`config.mk`:
```
export PLATFORM = asap7
export DESIGN_NAME = memtest_cmd_gen
export DESIGN_NICKNAME = d
export VERILOG_FILES = /design/src/rtl/memtest_cmd_gen.sv
export SDC_FILE = /design/constraint.sdc
export NUM_CORES = 1
export LEC_CHECK = 0
export ABC_AREA = 1
export BUFFER_PORTS_ARGS = -buffer_cell BUFx4_ASAP7_75t_R
export CORE_MARGIN = 3
export CORE_UTILIZATION = 35
export CORNER = TC
export CTS_BUF_LIST = BUFx8_ASAP7_75t_R
export DETAILED_ROUTE_END_ITERATION = 7
export GPL_TIMING_DRIVEN = 1
export PLACE_DENSITY = 0.52
export REMOVE_ABC_BUFFERS = 1
export SLEW_MARGIN = 20
export SYNTH_ARGS = -nofsm -noshare
export SYNTH_HDL_FRONTEND = slang
export SYNTH_SLANG_ARGS = --single-unit
```
`constraint.sdc`:
```
# times in ps, capacitances in fF
create_clock -name core_clk -period 470 [get_ports core_clk]
set_input_delay 47 -clock core_clk [delete_from_list [all_inputs] [get_ports core_clk]]
set_output_delay 47 -clock core_clk [all_outputs]
set_load 10 [all_outputs]
```
`src/rtl/memtest_cmd_gen.sv`:
```
// memtest_cmd_gen: memory-test command stream generator (write sweep, optional fault inject, read-back sweep)
module memtest_cmd_gen #(
    parameter logic [7:0] WR_OP  = 8'h02,
    parameter logic [7:0] RD_OP  = 8'h03,
    parameter logic [7:0] INJ_OP = 8'h80
) (
    input  logic        core_clk,
    input  logic        rst_n,
    input  logic        start,
    input  logic        abort,
    input  logic [15:0] addr_lo,
    input  logic [15:0] addr_hi,
    input  logic [7:0]  pattern,
    // "checker" is a reserved word in SystemVerilog, hence the suffix
    input  logic        checker_en,
    input  logic        inj_en,
    input  logic [15:0] inj_addr,
    input  logic [7:0]  inj_data,
    output logic [31:0] m_axis_tdata,
    output logic        m_axis_tvalid,
    output logic        m_axis_tlast,
    input  logic        m_axis_tready,
    output logic        busy,
    output logic        done,
    output logic        range_err,
    output logic [17:0] cmd_count
);
    typedef enum logic [2:0] {IDLE, WR, INJ, RD, FIN} state_t;
    state_t      state_q, state_d;
    logic [15:0] lo_q, lo_d, hi_q, hi_d, addr_q, addr_d, inj_addr_q, inj_addr_d, nxt;
    logic [7:0]  pat_q, pat_d, inj_data_q, inj_data_d;
    logic        chk_q, chk_d, inj_en_q, inj_en_d, abort_q, abort_d;
    logic [31:0] tdata_q, tdata_d;
    logic        tvalid_q, tvalid_d, tlast_q, tlast_d, busy_q, busy_d, done_q, done_d, err_q, err_d;
    logic [17:0] cnt_q, cnt_d;
    logic        hs, stop;

    function automatic logic [7:0] wr_data(input logic [7:0] p, input logic c, input logic [15:0] a);
        return p ^ ((c & a[0]) ? 8'hFF : 8'h00);
    endfunction

    assign m_axis_tdata  = tdata_q;
    assign m_axis_tvalid = tvalid_q;
    assign m_axis_tlast  = tlast_q;
    assign busy          = busy_q;
    assign done          = done_q;
    assign range_err     = err_q;
    assign cmd_count     = cnt_q;

    // Next-state and next-command: the output register is reloaded only on a handshake, so a stalled command stays put
    always_comb begin
        state_d    = state_q;
        lo_d       = lo_q;
        hi_d       = hi_q;
        addr_d     = addr_q;
        pat_d      = pat_q;
        chk_d      = chk_q;
        inj_en_d   = inj_en_q;
        inj_addr_d = inj_addr_q;
        inj_data_d = inj_data_q;
        abort_d    = abort_q;
        tdata_d    = tdata_q;
        tvalid_d   = tvalid_q;
        tlast_d    = tlast_q;
        busy_d     = busy_q;
        done_d     = 1'b0;
        err_d      = err_q;
        hs         = tvalid_q & m_axis_tready;
        stop       = abort | abort_q;
        nxt        = addr_q + 16'd1;
        cnt_d      = (hs && cnt_q != 18'h3FFFF) ? cnt_q + 18'd1 : cnt_q;
        case (state_q)
            IDLE: begin
                if (start && !abort) begin
                    lo_d       = addr_lo;
                    hi_d       = addr_hi;
                    pat_d      = pattern;
                    chk_d      = checker_en;
                    inj_en_d   = inj_en;
                    inj_addr_d = inj_addr;
                    inj_data_d = inj_data;
                    abort_d    = 1'b0;
                    cnt_d      = '0;
                    err_d      = 1'b0;
                    busy_d     = 1'b1;
                    if (addr_lo <= addr_hi) begin
                        state_d  = WR;
                        addr_d   = addr_lo;
                        tvalid_d = 1'b1;
                        tlast_d  = 1'b0;
                        tdata_d  = {WR_OP, addr_lo, wr_data(pattern, checker_en, addr_lo)};
                    end else begin
                        err_d   = 1'b1;
                        state_d = FIN;
                        done_d  = 1'b1;
                    end
                end
            end
            WR, INJ, RD: begin
                abort_d = stop;
                if (hs) begin
                    if (stop || (state_q == RD && addr_q == hi_q)) begin
                        state_d  = FIN;
                        tvalid_d = 1'b0;
                        tlast_d  = 1'b0;
                        done_d   = 1'b1;
                    end else if (state_q == WR && addr_q != hi_q) begin
                        addr_d  = nxt;
                        tdata_d = {WR_OP, nxt, wr_data(pat_q, chk_q, nxt)};
                    end else if (state_q == WR && inj_en_q) begin
                        state_d = INJ;
                        tdata_d = {INJ_OP, inj_addr_q, inj_data_q};
                    end else if (state_q == RD) begin
                        addr_d  = nxt;
                        tdata_d = {RD_OP, nxt, 8'h00};
                        tlast_d = nxt == hi_q;
                    end else begin
                        state_d = RD;
                        addr_d  = lo_q;
                        tdata_d = {RD_OP, lo_q, 8'h00};
                        tlast_d = lo_q == hi_q;
                    end
                end
            end
            FIN: begin
                busy_d  = 1'b0;
                state_d = IDLE;
            end
            default: state_d = IDLE;
        endcase
    end

    // State and output registers; reset drops tvalid immediately and discards the run
    always_ff @(posedge core_clk or negedge rst_n) begin
        if (!rst_n) begin
            state_q    <= IDLE;
            lo_q       <= '0;
            hi_q       <= '0;
            addr_q     <= '0;
            pat_q      <= '0;
            chk_q      <= 1'b0;
            inj_en_q   <= 1'b0;
            inj_addr_q <= '0;
            inj_data_q <= '0;
            abort_q    <= 1'b0;
            tdata_q    <= '0;
            tvalid_q   <= 1'b0;
            tlast_q    <= 1'b0;
            busy_q     <= 1'b0;
            done_q     <= 1'b0;
            err_q      <= 1'b0;
            cnt_q      <= '0;
        end else begin
            state_q    <= state_d;
            lo_q       <= lo_d;
            hi_q       <= hi_d;
            addr_q     <= addr_d;
            pat_q      <= pat_d;
            chk_q      <= chk_d;
            inj_en_q   <= inj_en_d;
            inj_addr_q <= inj_addr_d;
            inj_data_q <= inj_data_d;
            abort_q    <= abort_d;
            tdata_q    <= tdata_d;
            tvalid_q   <= tvalid_d;
            tlast_q    <= tlast_d;
            busy_q     <= busy_d;
            done_q     <= done_d;
            err_q      <= err_d;
            cnt_q      <= cnt_d;
        end
    end
endmodule
```
# After elaboration in Yosys (flattened, before gate mapping)
# Cells that the tools add are included.
# totals
input_bits	71
regBits	141
elab_cells	114
output_inout_bits	55
# classes
add_sub_neg	2
bitwise_logic	6
mux	51
n_eq_ne	18
n_lt_le_gt_ge	1
n_reduce_logical	19
# op_table
cell	count
2-to-1 mux 32 bit	6
2-to-1 mux 16 bit	7
one-hot mux 32 bit (2 select lines)	1
2-to-1 mux 18 bit	3
equality test 16 bit	3
one-hot mux 16 bit (2 select lines)	1
2-to-1 mux 24 bit	1
2-to-1 mux 3 bit	7
adder 18 x 1 -> 18 bit (second input constant)	1
inequality test 18 bit (second input constant)	1
2-to-1 mux 1 bit	17
adder 16 x 1 -> 16 bit (second input constant)	1
less-or-equal comparator 16 bit	1
2-to-1 mux 8 bit	2
inequality test 16 bit	1
bitwise XOR 8 bit	2
AND reduction 6 bit	2
inequality test 2 bit (second input constant)	5
one-hot mux 1 bit (2 select lines)	5
AND reduction 5 bit	2
inequality test 3 bit (second input constant)	3
equality test 3 x 2 -> 1 bit (second input constant)	2
one-hot mux 3 bit (2 select lines)	1
AND reduction 2 bit	3
12 further kinds	19

# Logic depth before layout (Yosys ltp)
# Gate-level depths: netlist (run 1).
# depth
word_depth	8
ltp_mapped	14
depth_no_buf	13

# Worst setup path after synthesis (run 1)
# Ideal clock, no wire load.
# synth_path
path_kind	reg2reg
startpoint	reg addr_q[1]
endpoint	reg addr_q[10]
t_required_ps	445.1
n_path_buf	1
path_stages_with_launch	14
synth_period_minus_slack_ps	392.0
setup_slack_ps	78.0
setup_ps	24.9
t_arrival_ps	367.1
path_cell_list	DFFASRHQNx1 -> XNOR2x2 -> NAND2x1 -> NOR2x1 -> NAND2x1 -> NOR2x2 -> AOI21x1 -> NOR2x2 -> INVx4 -> OAI21x1 -> NOR2x2 -> INVx3 -> BUFx12f -> OAI21x1
# synth_via
elab_chain_len	7
elab_cells_between_ends	15
cone_classes	1 x add/sub; 4 x eq/ne; 6 x mux; 4 x reduce/logical
# synth_rtl
element	line_no	rtl
start: declaration	30	logic [15:0] lo_q, lo_d, hi_q, hi_d, addr_q, addr_d, inj_addr_q, inj_addr_d, nxt;
start signal: assignment	157	addr_q <= addr_d;
adder 16 x 1 -> 16 bit	70	nxt = addr_q + 16'd1;
2-to-1 mux 16 bit	113	end else if (state_q == RD) begin
2-to-1 mux 16 bit	110	end else if (state_q == WR && inj_en_q) begin
2-to-1 mux 16 bit	107	end else if (state_q == WR && addr_q != hi_q) begin
2-to-1 mux 16 bit	102	if (stop || (state_q == RD && addr_q == hi_q)) begin
2-to-1 mux 16 bit	101	if (hs) begin
one-hot mux 16 bit (2 select lines)	72	case (state_q)
# Parallel ways exist; a longest one is shown, timed or not. The select of a mux whose other input is x is not followed.
# A chain may end at the register's enable or synchronous reset.

# Worst setup path in the final report (run 1)
# layout_path
startpoint	reg addr_q[0]
endpoint	reg tdata_q[23] (netlist: m_axis_tdata[23])
# layout_via
elab_chain_len	7
elab_cells_between_ends	14
cone_classes	1 x add/sub; 3 x eq/ne; 6 x mux; 4 x reduce/logical
# layout_rtl
element	line_no	rtl
adder 16 x 1 -> 16 bit	70	
2-to-1 mux 24 bit	113	
2-to-1 mux 32 bit	110	
2-to-1 mux 32 bit	107	
2-to-1 mux 32 bit	102	
2-to-1 mux 32 bit	101	
one-hot mux 32 bit (2 select lines)	72	
end signal: assignment	164	tdata_q <= tdata_d;
end: declaration	33	logic [31:0] tdata_q, tdata_d;
# Parallel ways exist; a longest one is shown, timed or not. The select of a mux whose other input is x is not followed.

==> metrics.csv, run 1 <==
stage;metric;value;unit
drt;ant_nets;0;
worst_setup_path;crit_path_end;m_axis_tdata[23]$_DFFE_PN0P_;
timing;hold_viol;0;
synth;synth_xor_area_frac;0.0493;
clock_tree;cts.htree.levels;4;
global_routing;grt_pass1_wl;5.66;mm
timing;fin_crit;430;ps
synth;syn_area;141;sq um
drt;wl_m4;345;microns
final_layout;final_nets;1446;
global_routing;grt_use_m4;0.0273;
drt;totalWireLength;3.83;mm
synth;syn_area_per_cell;0.126;sq um
final_layout;diodes;0;
timing;final.period_utilization;0.915;
clock_tree;cts_resized;0;
global_routing;grt_pass1_vias;9441;
worst_setup_path;reg2reg_from;addr_q[0]$_DFFE_PN0P_;
worst_setup_path;cp-end-kind;flop;
synth;yosysSeqAreaShare;0.365;
final_layout;area.growth.synth_to_final;18.5;%
final_layout;drive_above_1_share;0.219;
drt;wl_m3;1.69;mm
clock_tree;cts_tree;built;
global_routing;grt-busiest-layer;M2;
floorplanning;die_x;26.1;microns
worst_setup_path;crit_buf_inv;0;
timing;final_max_slew_viol_count;0;
floorplanning;boundaryPins;126;
worst_setup_path;rrSetupSlack;40;ps
synth;synthTopCellsByArea;DFFASRHQNx1 36%, OAI21x1 8.3%, AO21x1 7.7%;
clock_tree;ctsLongestPathBuffers;2;
worst_setup_path;cp.arrival;476;ps
drt;via_per_inst;6.80;
worst_setup_path;r2r-end;m_axis_tdata[23]$_DFFE_PN0P_;
worst_setup_path;cp_cell_sequence;NOR2x2 > NAND3x1 > NOR2x2 > NAND3x1 > AND2x2 > OAI21x1 > NAND2x1 > OA21x2 > OAI21x1 > AOI21x1;
synth;async_flop_share;1.00;
synth;synth_cells;1125;
final_layout;utilization;0.424;
drt;drt_iter0_markers;225;
job;max-cap-violations;0;
synth;yosys_warnings;1;
worst_setup_path;ff2ff_path_depth;10;
clock_tree;cts_buffers;17;
drt;drc_errors;0;
final_layout;fillers;2192;
synth;synthFlopType;DFFASRHQNx1;
clock_tree;clk_latency;66;ps
hold_path;hold_class;in -> reg;
timing;setup_violations;0;
worst_setup_path;crit_cells;10;
final_layout;design_area;168;sq um
timing;finalSetupTns;0;ps
pwr;total_power;591;uW
synth;synth-simple-area-share;0.239;
drt;drt-wirelength-per-cell;2.49;microns
synth;yosysMostFrequentCell;INVx1;
synth;synth_fa_ha_area_frac;0.00371;
place;dp_slack;43.1;ps
place;place_hpwl;2.85;mm
global_routing;grt_use_total;0.0677;
floorplanning;core_area;395;sq um
drt;vias;10431;
pwr;ir_worst_vdd;1.79;mV
pwr;power_density;3530;nW/um^2
drt;wl_m2;1.58;mm
global_routing;use_m3;0.120;
pwr;p_leak;156;nW
synth;ys_ff_latch;136;
synth;yosysTopAreaCell;DFFASRHQNx1;
worst_setup_path;cp-startpoint;addr_q[0]$_DFFE_PN0P_;
timing;tightest_slew;166;ps
synth;synth_cell_type_count;37;
timing;clock_skew;4.51;ps
worst_setup_path;worstPathMaxFanout;10;
timing;layout_setup_ws;40.1;ps
worst_setup_path;max_stage_delay;94;ps
worst_setup_path;crit_type;reg -> reg;
timing;max-slew-margin-rel;0.483;
clock_tree;postCtsSetupBuffers;0;
synth;synth_comb_area_leader;compound AO/OA/AOI/OAI gates;
floorplanning;rows;73;
global_routing;m2_usage;0.158;
floorplanning;die_area;681;sq um
floorplanning;die_h;26.1;microns
global_routing;grt_max_degree;70;
synth;synth_top_area_frac;0.365;
place;gp_congestion;0.542;
place;port_buffers;120;
synth;synth.cells.most_frequent;181 x INVx1, 136 x DFFASRHQNx1, 124 x AO21x1;
worst_setup_path;cp-start-kind;flop;
timing;fmax;2330;MHz
status;status;complete, no violations;
worst_setup_path;worst_ep_required_time;516;ps
clock_tree;cts.sinks;136;
clock_tree;cts_root_buf;BUFx8;
timing;grt_setup_unrepaired;no;
global_routing;overflow;0;
floorplanning;start_util;0.358;
drt;firstDrtPassIters;4;
clock_tree;clk_pin_slew;17;ps
place;postPlaceCellArea;162;sq um
worst_setup_path;cp_top_family;simple AND/OR/NAND/NOR gates;
synth;synth-compound-area-share;0.255;
worst_setup_path;cpMaxStageDelayCell;DFFASRHQNx1;
state kept, by name, indices dropped and copies added (netlist names):
name and flops:
lo_q 16, cmd_count 18, range_err 1, chk_q 1
inj_en_q 1, state_q 3, busy 1, inj_data_q 8
m_axis_tvalid 1, done 1, addr_q 16, pat_q 8
abort_q 1, hi_q 16, m_axis_tdata 27, m_axis_tlast 1
inj_addr_q 16
per-stage QoR:
| step | hold slack [ps] | std cells |
|---|---|---|
| after floorplan | 25.8 | 1210 |
| after global placement | 56.1 | 1499 |
| after detailed placement | 56.4 | 1499 |
| after CTS | 2.21 | 1532 |
| after global routing | 2.97 | 1534 |
| final | 8.12 | 1534 |
power breakdown:
group                   switching, mW  internal [mW]  leakage [nW]  total (mW)
clock network                   0.143          0.167          6.17       0.310
registers      0.00000000000000000294          0.219          22.0       0.219
logic                          0.0368         0.0251           128      0.0620
area by class of cell:
class | count | area [sq um] | share of cell area
tie cells | 141 | 6.17 | 0.0368
repair buffers | 146 | 15.4 | 0.0921
flip-flops and latches | 136 | 51.6 | 0.308
well taps | 146 | 4.26 | 0.0254
multi-input cells | 747 | 77.2 | 0.461
clock inverters | 10 | 0.816 | 0.00487
inverters | 186 | 8.28 | 0.0494
clock buffers | 22 | 3.85 | 0.0230
how the worst min path moves through the flow:
stage	from	endpoint	slack, ps	cells after the start
floorplan	rst_n	abort_q$_DFFE_PN0P_	26	0
global placement	m_axis_tdata[24]$_DFFE_PN0P_	m_axis_tdata[24]$_DFFE_PN0P_	56	1
detailed placement	m_axis_tdata[24]$_DFFE_PN0P_	m_axis_tdata[24]$_DFFE_PN0P_	56	1
CTS	inj_en	inj_en_q$_DFFE_PN0P_	2	2
global route	inj_en	inj_en_q$_DFFE_PN0P_	3	2
finish	inj_en	inj_en_q$_DFFE_PN0P_	8	2
cell usage in the layout (no fill, tap or decap), types with 4 or more instances in the layout:
cell type    count
NAND3x1         14
AOI21x1         73
BUFx8           22
AO21x1         124
XOR2x2          18
INVx1          180
OR2x2            7
INVx3            6
XNOR2x2         20
TIEHIx1        136
BUFx6f           4
TIELOx1          5
BUFx3           18
INVx2            4
NOR3x1           6
INVx4            5
AND4x1           6
OAI21x1        101
DFFASRHQNx1    136
AND3x1          73
AND2x2          37
AO221x1          8
MAJx2            4
OA21x2          24
NOR2x2           7
NAND2x1         94
NOR2x1         110
BUFx4          120
XNOR2x1          5
metal layers:
metal | vias to the layer above | share of wire
M1 | 3979 | -
M3 | 451 | 0.44
M6 | 0 | 0
M7 | - | 0
M5 | 0 | 0.055
M2 | 5911 | 0.41
M4 | 90 | 0.090
logic make-up (layout without fill, tap and decap cells):
logic type,count (synthesis),in the layout
simple gates,362,362
compound gates,338,338
buf+inv,240,364
flops,136,136
xor+xnor,43,43
fa+ha+maj,4,4
other cells,2,141
what timing repair did:
action / CTS / global route
setup endpoints to repair: 0 / 0
hold endpoints to repair: 2 / 0
hold buffers: 1 / 0
Note: power is estimated with default switching activity, not from simulation.
==> inputs of run 2 (changes only) <==
Clock period 470 ps to 480 ps, I/O delays scaled along.
==> run 2 against run 1 <==
Worst setup slack improved by 15 ps. Sequential share of layout area rose by 0.17 points. Combinational power fell by 3.2%. Hold slack got worse by 2.5 ps. Non-clock buffer count fell by 2. Largest cell class unchanged.
==> metrics.csv, run 2 (synthesis results as in run 1) <==
stage;metric;value;unit;change
status;status;complete, no violations;;unchanged
timing;layout_setup_ws;55.5;ps;was 40.1 ps
drt;vias;10578;;was 10431
floorplanning;die_x;26.1;microns;unchanged
timing;finalSetupTns;0;ps;unchanged
worst_setup_path;cp_top_family;simple AND/OR/NAND/NOR gates;;unchanged
timing;clock_skew;4.44;ps;was 4.51 ps
drt;via_per_inst;6.91;;was 6.80
timing;grt_setup_unrepaired;no;;unchanged
drt;drt_iter0_markers;191;;was 225
clock_tree;clk_latency;66;ps;about the same
clock_tree;cts_resized;0;;unchanged
hold_path;hold_class;in -> async;;was in -> reg
clock_tree;ctsLongestPathBuffers;2;;unchanged
worst_setup_path;reg2reg_from;addr_q[0]$_DFFE_PN0P_;;unchanged
floorplanning;core_area;395;sq um;unchanged
worst_setup_path;cp-end-kind;flop;;unchanged
global_routing;grt_use_total;0.0669;;was 0.0677
global_routing;grt_pass1_vias;9404;;was 9441
clock_tree;cts_tree;built;;unchanged
drt;totalWireLength;3.82;mm;was 3.83 mm
place;place_hpwl;2.82;mm;was 2.85 mm
job;max-cap-violations;0;;unchanged
final_layout;final_common_cell;INVx1;;unchanged
final_layout;diodes;0;;unchanged
timing;fmax;2360;MHz;was 2330 MHz
global_routing;grt_max_degree;110;;was 70
pwr;p_leak;154;nW;was 156 nW
final_layout;most-common-layout-cells;183 x INVx1, 136 x DFFASRHQNx1, 136 x TIEHIx1, 124 x AO21x1, 120 x BUFx4;;was 180 x INVx1, 136 x DFFASRHQNx1, 136 x TIEHIx1, 124 x AO21x1, 120 x BUFx4
worst_setup_path;max_stage_delay;92;ps;was 94 ps
place;port_buffers;120;;unchanged
final_layout;largest_register_ffs;27;;unchanged
clock_tree;cts.sinks;136;;unchanged
worst_setup_path;worst_ep_required_time;526;ps;was 516 ps
clock_tree;cts.htree.levels;4;;unchanged
pwr;ir_worst_vdd;1.45;mV;was 1.79 mV
final_layout;area.growth.synth_to_final;17.9;%;was 18.5%
final_layout;fillers;2207;;was 2192
final_layout;utilization;0.422;;was 0.424
timing;max-slew-margin-rel;0.469;;was 0.483
drt;drc_errors;0;;unchanged
clock_tree;holdBufCountCts;1;;unchanged
timing;fin_crit;425;ps;was 430 ps
drt;ant_nets;0;;unchanged
floorplanning;start_util;0.358;;unchanged
final_layout;drive_above_1_share;0.215;;was 0.219
floorplanning;rows;73;;unchanged
clock_tree;cts_buffers;17;;unchanged
final_layout;final_nets;1444;;was 1446
global_routing;overflow;0;;unchanged
global_routing;grt_pass1_wl;5.60;mm;was 5.66 mm
worst_setup_path;cp-startpoint;addr_q[0]$_DFFE_PN0P_;;unchanged
floorplanning;die_h;26.1;microns;unchanged
worst_setup_path;cp.arrival;471;ps;was 476 ps
worst_setup_path;crit_type;reg -> reg;;unchanged
place;gp_congestion;0.549;;was 0.542
timing;setup_violations;0;;unchanged
timing;tightest_slew;170;ps;was 166 ps
floorplanning;die_area;681;sq um;unchanged
place;dp_slack;52.9;ps;was 43.1 ps
pwr;total_power;555;uW;was 591 uW
worst_setup_path;crit_buf_inv;0;;unchanged
drt;firstDrtPassIters;4;;unchanged
pwr;power_density;3330;nW/um^2;was 3530 nW/um^2
clock_tree;postCtsSetupBuffers;0;;unchanged
drt;drt-wirelength-per-cell;2.49;microns;about the same
clock_tree;cts_root_buf;BUFx8;;unchanged
clock_tree;clk_pin_slew;17;ps;about the same
floorplanning;boundaryPins;126;;unchanged
timing;hold_viol;0;;unchanged
timing;final_max_slew_viol_count;0;;unchanged
worst_setup_path;worstPathMaxFanout;10;;unchanged
worst_setup_path;cp_cell_sequence;NOR2x2 > NAND3x1 > NOR2x2 > NAND3x1 > AND2x2 > OAI21x1 > NAND2x1 > OA21x2 > OAI21x1 > AOI21x1;;unchanged
worst_setup_path;cpMaxStageDelayCell;DFFASRHQNx1;;unchanged
timing;final.period_utilization;0.884;;was 0.915
worst_setup_path;cp-start-kind;flop;;unchanged
run 2: cell types whose count changed in the layout (fill, tap and decap cells not counted), sizes merged:
| cell | before | now |
|---|---|---|
| BUF | 168 | 164 |
| INV | 196 | 197 |
run 2: stage by stage:
stage	instance area (sq um)	cells	hold slack, ps
floorplan	143	1210	26.8
global placement	162	1498	55.9
detailed placement	162	1498	55.9
CTS	166	1530	4.95
global route	167	1531	3.28
finish	167	1531	5.59
run 2: cell type report:
cell class                      instances  area [sq um]  share of cell area
Multi-Input combinational cell        747          77.2               0.463
Sequential cell                       136          51.6               0.309
Timing Repair Buffer                  144          15.0              0.0899
Inverter                              186          8.28              0.0497
Tie cell                              141          6.17              0.0370
Tap cell                              146          4.26              0.0255
Clock buffer                           20          3.50              0.0210
Clock inverter                         11         0.700             0.00420
run 2: final timing paths:
kind / end / slack (ps) / cells after the start
worst max-delay path: m_axis_tdata[23]$_DFFE_PN0P_ / 55 / 10
worst min-delay path: inj_addr_q[2]$_DFFE_PN0P_ / 6 / 2
worst max register to register: m_axis_tdata[23]$_DFFE_PN0P_ / 55 / 10
worst min register to register: m_axis_tdata[24]$_DFFE_PN0P_ / 55 / 1
max in group asynchronous: addr_q[13]$_DFFE_PN0P_ / 312 / 4
min in group core_clk: inj_en_q$_DFFE_PN0P_ / 10 / 2
run 2: layer usage:
metal / routed length, microns / global-route usage / share of wire / vias to the layer above
M1: - / - / - / 3976
M2: 1600 / 0.158 / 0.42 / 5990
M3: 1640 / 0.118 / 0.43 / 500
M4: 358 / 0.0261 / 0.094 / 106
M5: 216 / 0.0281 / 0.057 / 6
M6: 0 / 0 / 0 / 0
M7: 0 / 0 / 0 / -
run 2: power by group:
group | internal [mW] | switching, mW | total [mW]
clock | 0.147 | 0.133 | 0.280
sequential | 0.214 | 0.00000000000000000311 | 0.214
combinational | 0.0238 | 0.0360 | 0.0600
==> inputs of run 3 (changes only) <==
Settings changed: CORE_ASPECT_RATIO from default to 0.7.
==> run 3 against run 2 <==
Final area down 0.31%. Core utilization down 0.13 points. Total power up 0.49%. First-iteration DRC count down 24%. Flip-flop and latch count unchanged. Wire length up 1.6%. Clock-buffer cell count down 1. Critical endpoint unchanged. Global-route usage about the same. Critical path type unchanged. Sequential share of layout area up 0.095 points. Hold slack better by 1.4 ps. Combinational power about the same.
==> metrics.csv, run 3 (synthesis results as in run 1) <==
stage;metric;value;unit;change
clock_tree;clk_pin_slew;16;ps;was 17 ps
floorplanning;core_area;395;sq um;about the same
timing;max-slew-margin-rel;0.387;;was 0.469
clock_tree;cts_tree;built;;unchanged
final_layout;drive_above_1_share;0.219;;was 0.215
global_routing;grt_max_degree;72;;was 110
drt;ant_nets;0;;unchanged
global_routing;grt_use_total;0.0672;;was 0.0669
clock_tree;cts.htree.levels;4;;unchanged
place;port_buffers;120;;unchanged
pwr;internal_power;381;uW;was 385 uW
pwr;sw_frac_of_total;0.316;;was 0.305
drt;drc_errors;0;;unchanged
timing;final_max_slew_viol_count;0;;unchanged
clock_tree;ctsLongestPathBuffers;2;;unchanged
pwr;p_sw;176;uW;was 169 uW
global_routing;grt_pass1_wl;5.67;mm;was 5.60 mm
drt;wl_m3;1.66;mm;was 1.64 mm
global_routing;grt_pass1_vias;9306;;was 9404
pwr;total_power;558;uW;was 555 uW
worst_setup_path;worst_ep_required_time;526;ps;about the same
pwr;ir_worst_vdd;2.15;mV;was 1.45 mV
global_routing;m2_usage;0.166;;was 0.158
timing;grt_setup_unrepaired;no;;unchanged
worst_setup_path;reg2reg_from;addr_q[0]$_DFFE_PN0P_;;unchanged
floorplanning;rows;61;;was 73
drt;wl_m4;322;microns;was 358 microns
final_layout;final_common_cell;INVx1;;unchanged
final_layout;most-common-layout-cells;180 x INVx1, 136 x DFFASRHQNx1, 136 x TIEHIx1, 124 x AO21x1, 120 x BUFx4;;was 183 x INVx1, 136 x DFFASRHQNx1, 136 x TIEHIx1, 124 x AO21x1, 120 x BUFx4
timing;hold_viol;0;;unchanged
final_layout;fillers;2109;;was 2207
status;status;complete, no violations;;unchanged
pwr;p_leak;154;nW;about the same
worst_setup_path;r2r-end;m_axis_tdata[23]$_DFFE_PN0P_;;unchanged
worst_setup_path;cp.arrival;475;ps;was 471 ps
worst_setup_path;rrSetupSlack;51;ps;was 55 ps
drt;firstDrtPassIters;4;;unchanged
timing;clock_skew;5.52;ps;was 4.44 ps
worst_setup_path;cp-startpoint;addr_q[0]$_DFFE_PN0P_;;unchanged
pwr;p_comb_frac;0.108;;about the same
clock_tree;clk_latency;67;ps;was 66 ps
global_routing;overflow;0;;unchanged
place;gp_congestion;0.552;;was 0.549
timing;setup_violations;0;;unchanged
drt;drt_iter0_markers;145;;was 191
worst_setup_path;crit_path_end;m_axis_tdata[23]$_DFFE_PN0P_;;unchanged
timing;hold_ws;7.00;ps;was 5.59 ps
global_routing;grt-busiest-layer;M2;;unchanged
pwr;power.share.clock;0.508;;was 0.506
timing;tightest_slew;196;ps;was 170 ps
floorplanning;start_util;0.358;;about the same
pwr;power_density;3360;nW/um^2;was 3330 nW/um^2
floorplanning;die_area;685;sq um;was 681 sq um
timing;fin_crit;429;ps;was 425 ps
drt;vias;10846;;was 10578
clock_tree;cts_buffers;17;;unchanged
global_routing;grt_use_m4;0.0236;;was 0.0261
place;place_hpwl;2.86;mm;was 2.82 mm
global_routing;use_m3;0.117;;was 0.118
hold_path;hold_class;in -> async;;unchanged
drt;totalWireLength;3.88;mm;was 3.82 mm
drt;drt-wirelength-per-cell;2.57;microns;was 2.49 microns
drt;wl_m2;1.69;mm;was 1.60 mm
final_layout;diodes;0;;unchanged
floorplanning;die_x;30.0;microns;was 26.1 microns
final_layout;largest_register_ffs;27;;unchanged
clock_tree;cts.sinks;136;;unchanged
clock_tree;cts_resized;0;;unchanged
timing;fmax;2330;MHz;was 2360 MHz
drt;via_per_inst;7.18;;was 6.91
timing;final.period_utilization;0.894;;was 0.884
floorplanning;die_h;22.8;microns;was 26.1 microns
clock_tree;cts_root_buf;BUFx8;;unchanged
worst_setup_path;crit_type;reg -> reg;;unchanged
worst_setup_path;cp-start-kind;flop;;unchanged
worst_setup_path;ff2ff_path_depth;10;;unchanged
worst_setup_path;worstPathMaxFanout;10;;unchanged
final_layout;area.growth.synth_to_final;17.5;%;was 17.9%
job;max-cap-violations;0;;unchanged
worst_setup_path;cp-end-kind;flop;;unchanged
floorplanning;boundaryPins;126;;unchanged
timing;finalSetupTns;0;ps;unchanged
pwr;seq_power_share;0.384;;was 0.386
final_layout;final_nets;1446;;was 1444
run 3: cell types whose count changed in the layout (fill, tap and decap cells not counted):
cell | previous run | this run
BUFx6f | 1 | 4
INVx1 | 183 | 180
INVx4 | 3 | 6
BUFx10 | 2 | 0
INVx2 | 6 | 8
BUFx3 | 19 | 20
BUFx8 | 20 | 19
run 3: worst min path at each step:
stage | startpoint | to
final | rst_n | m_axis_tdata[18]$_DFFE_PN0P_
after CTS | rst_n | m_axis_tdata[19]$_DFFE_PN0P_
after floorplan | rst_n | abort_q$_DFFE_PN0P_
after detailed placement | m_axis_tdata[24]$_DFFE_PN0P_ | m_axis_tdata[24]$_DFFE_PN0P_
after global routing | addr_hi[8] | hi_q[8]$_DFFE_PN0P_
after global placement | m_axis_tdata[24]$_DFFE_PN0P_ | m_axis_tdata[24]$_DFFE_PN0P_
run 3: worst max-delay path, stage by stage (launching register included):
cell         delay [ps]
DFFASRHQNx1          92
NOR2x2               49
NAND3x1              61
NOR2x2               43
NAND3x1              41
AND2x2               32
OAI21x1              14
NAND2x1              20
OA21x2               25
OAI21x1              11
AOI21x1              15
run 3: timing repair:
action                                  CTS  global route
hold endpoints to repair                  0            11
endpoints found under the setup margin    0             0
setup buffers                             0             0
hold buffers                              0             1
run 3: final cells by class:
| cell class | instances | area (sq um) | share of cell area |
|---|---|---|---|
| multi-input cells | 747 | 77.2 | 0.465 |
| tie cells | 141 | 6.17 | 0.0371 |
| flip-flops and latches | 136 | 51.6 | 0.310 |
| clock buffers | 19 | 3.32 | 0.0200 |
| well taps | 122 | 3.56 | 0.0214 |
| repair buffers | 146 | 15.1 | 0.0908 |
| inverters | 186 | 8.28 | 0.0499 |
| clock inverters | 13 | 0.948 | 0.00570 |
run 3: power groups by stage:
| stage | sequential, mW | clock, mW | combinational (mW) |
|---|---|---|---|
| final | 0.214 | 0.283 | 0.0601 |
| after global routing | 0.214 | 0.298 | 0.0637 |
| after CTS | 0.214 | 0.288 | 0.0588 |
| after detailed placement | 0.220 | 0 | 0.0587 |
| after global placement | 0.220 | 0 | 0.0586 |
| after floorplan | 0.220 | 0 | 0.0281 |
run 3: through the flow:
| stage | worst slack [ps] | utilization | cells | cell area [sq um] |
|---|---|---|---|---|
| 2_1_floorplan | -177 | - | 1210 | 143 |
| 3_3_place_gp | 62.3 | 0.409 | 1476 | 161 |
| 3_5_place_dp | 52.6 | 0.409 | 1476 | 161 |
| 4_1_cts | 53.1 | 0.419 | 1508 | 166 |
| 5_1_grt | 33.3 | 0.421 | 1510 | 166 |
| 6_report | 51.0 | 0.421 | 1510 | 166 |
run 3: metal layers:
metal,part of all wire,up-vias
M1,-,3983
M6,0,0
M2,0.44,6176
M7,0,-
M4,0.083,120
M5,0.055,2
M3,0.43,565
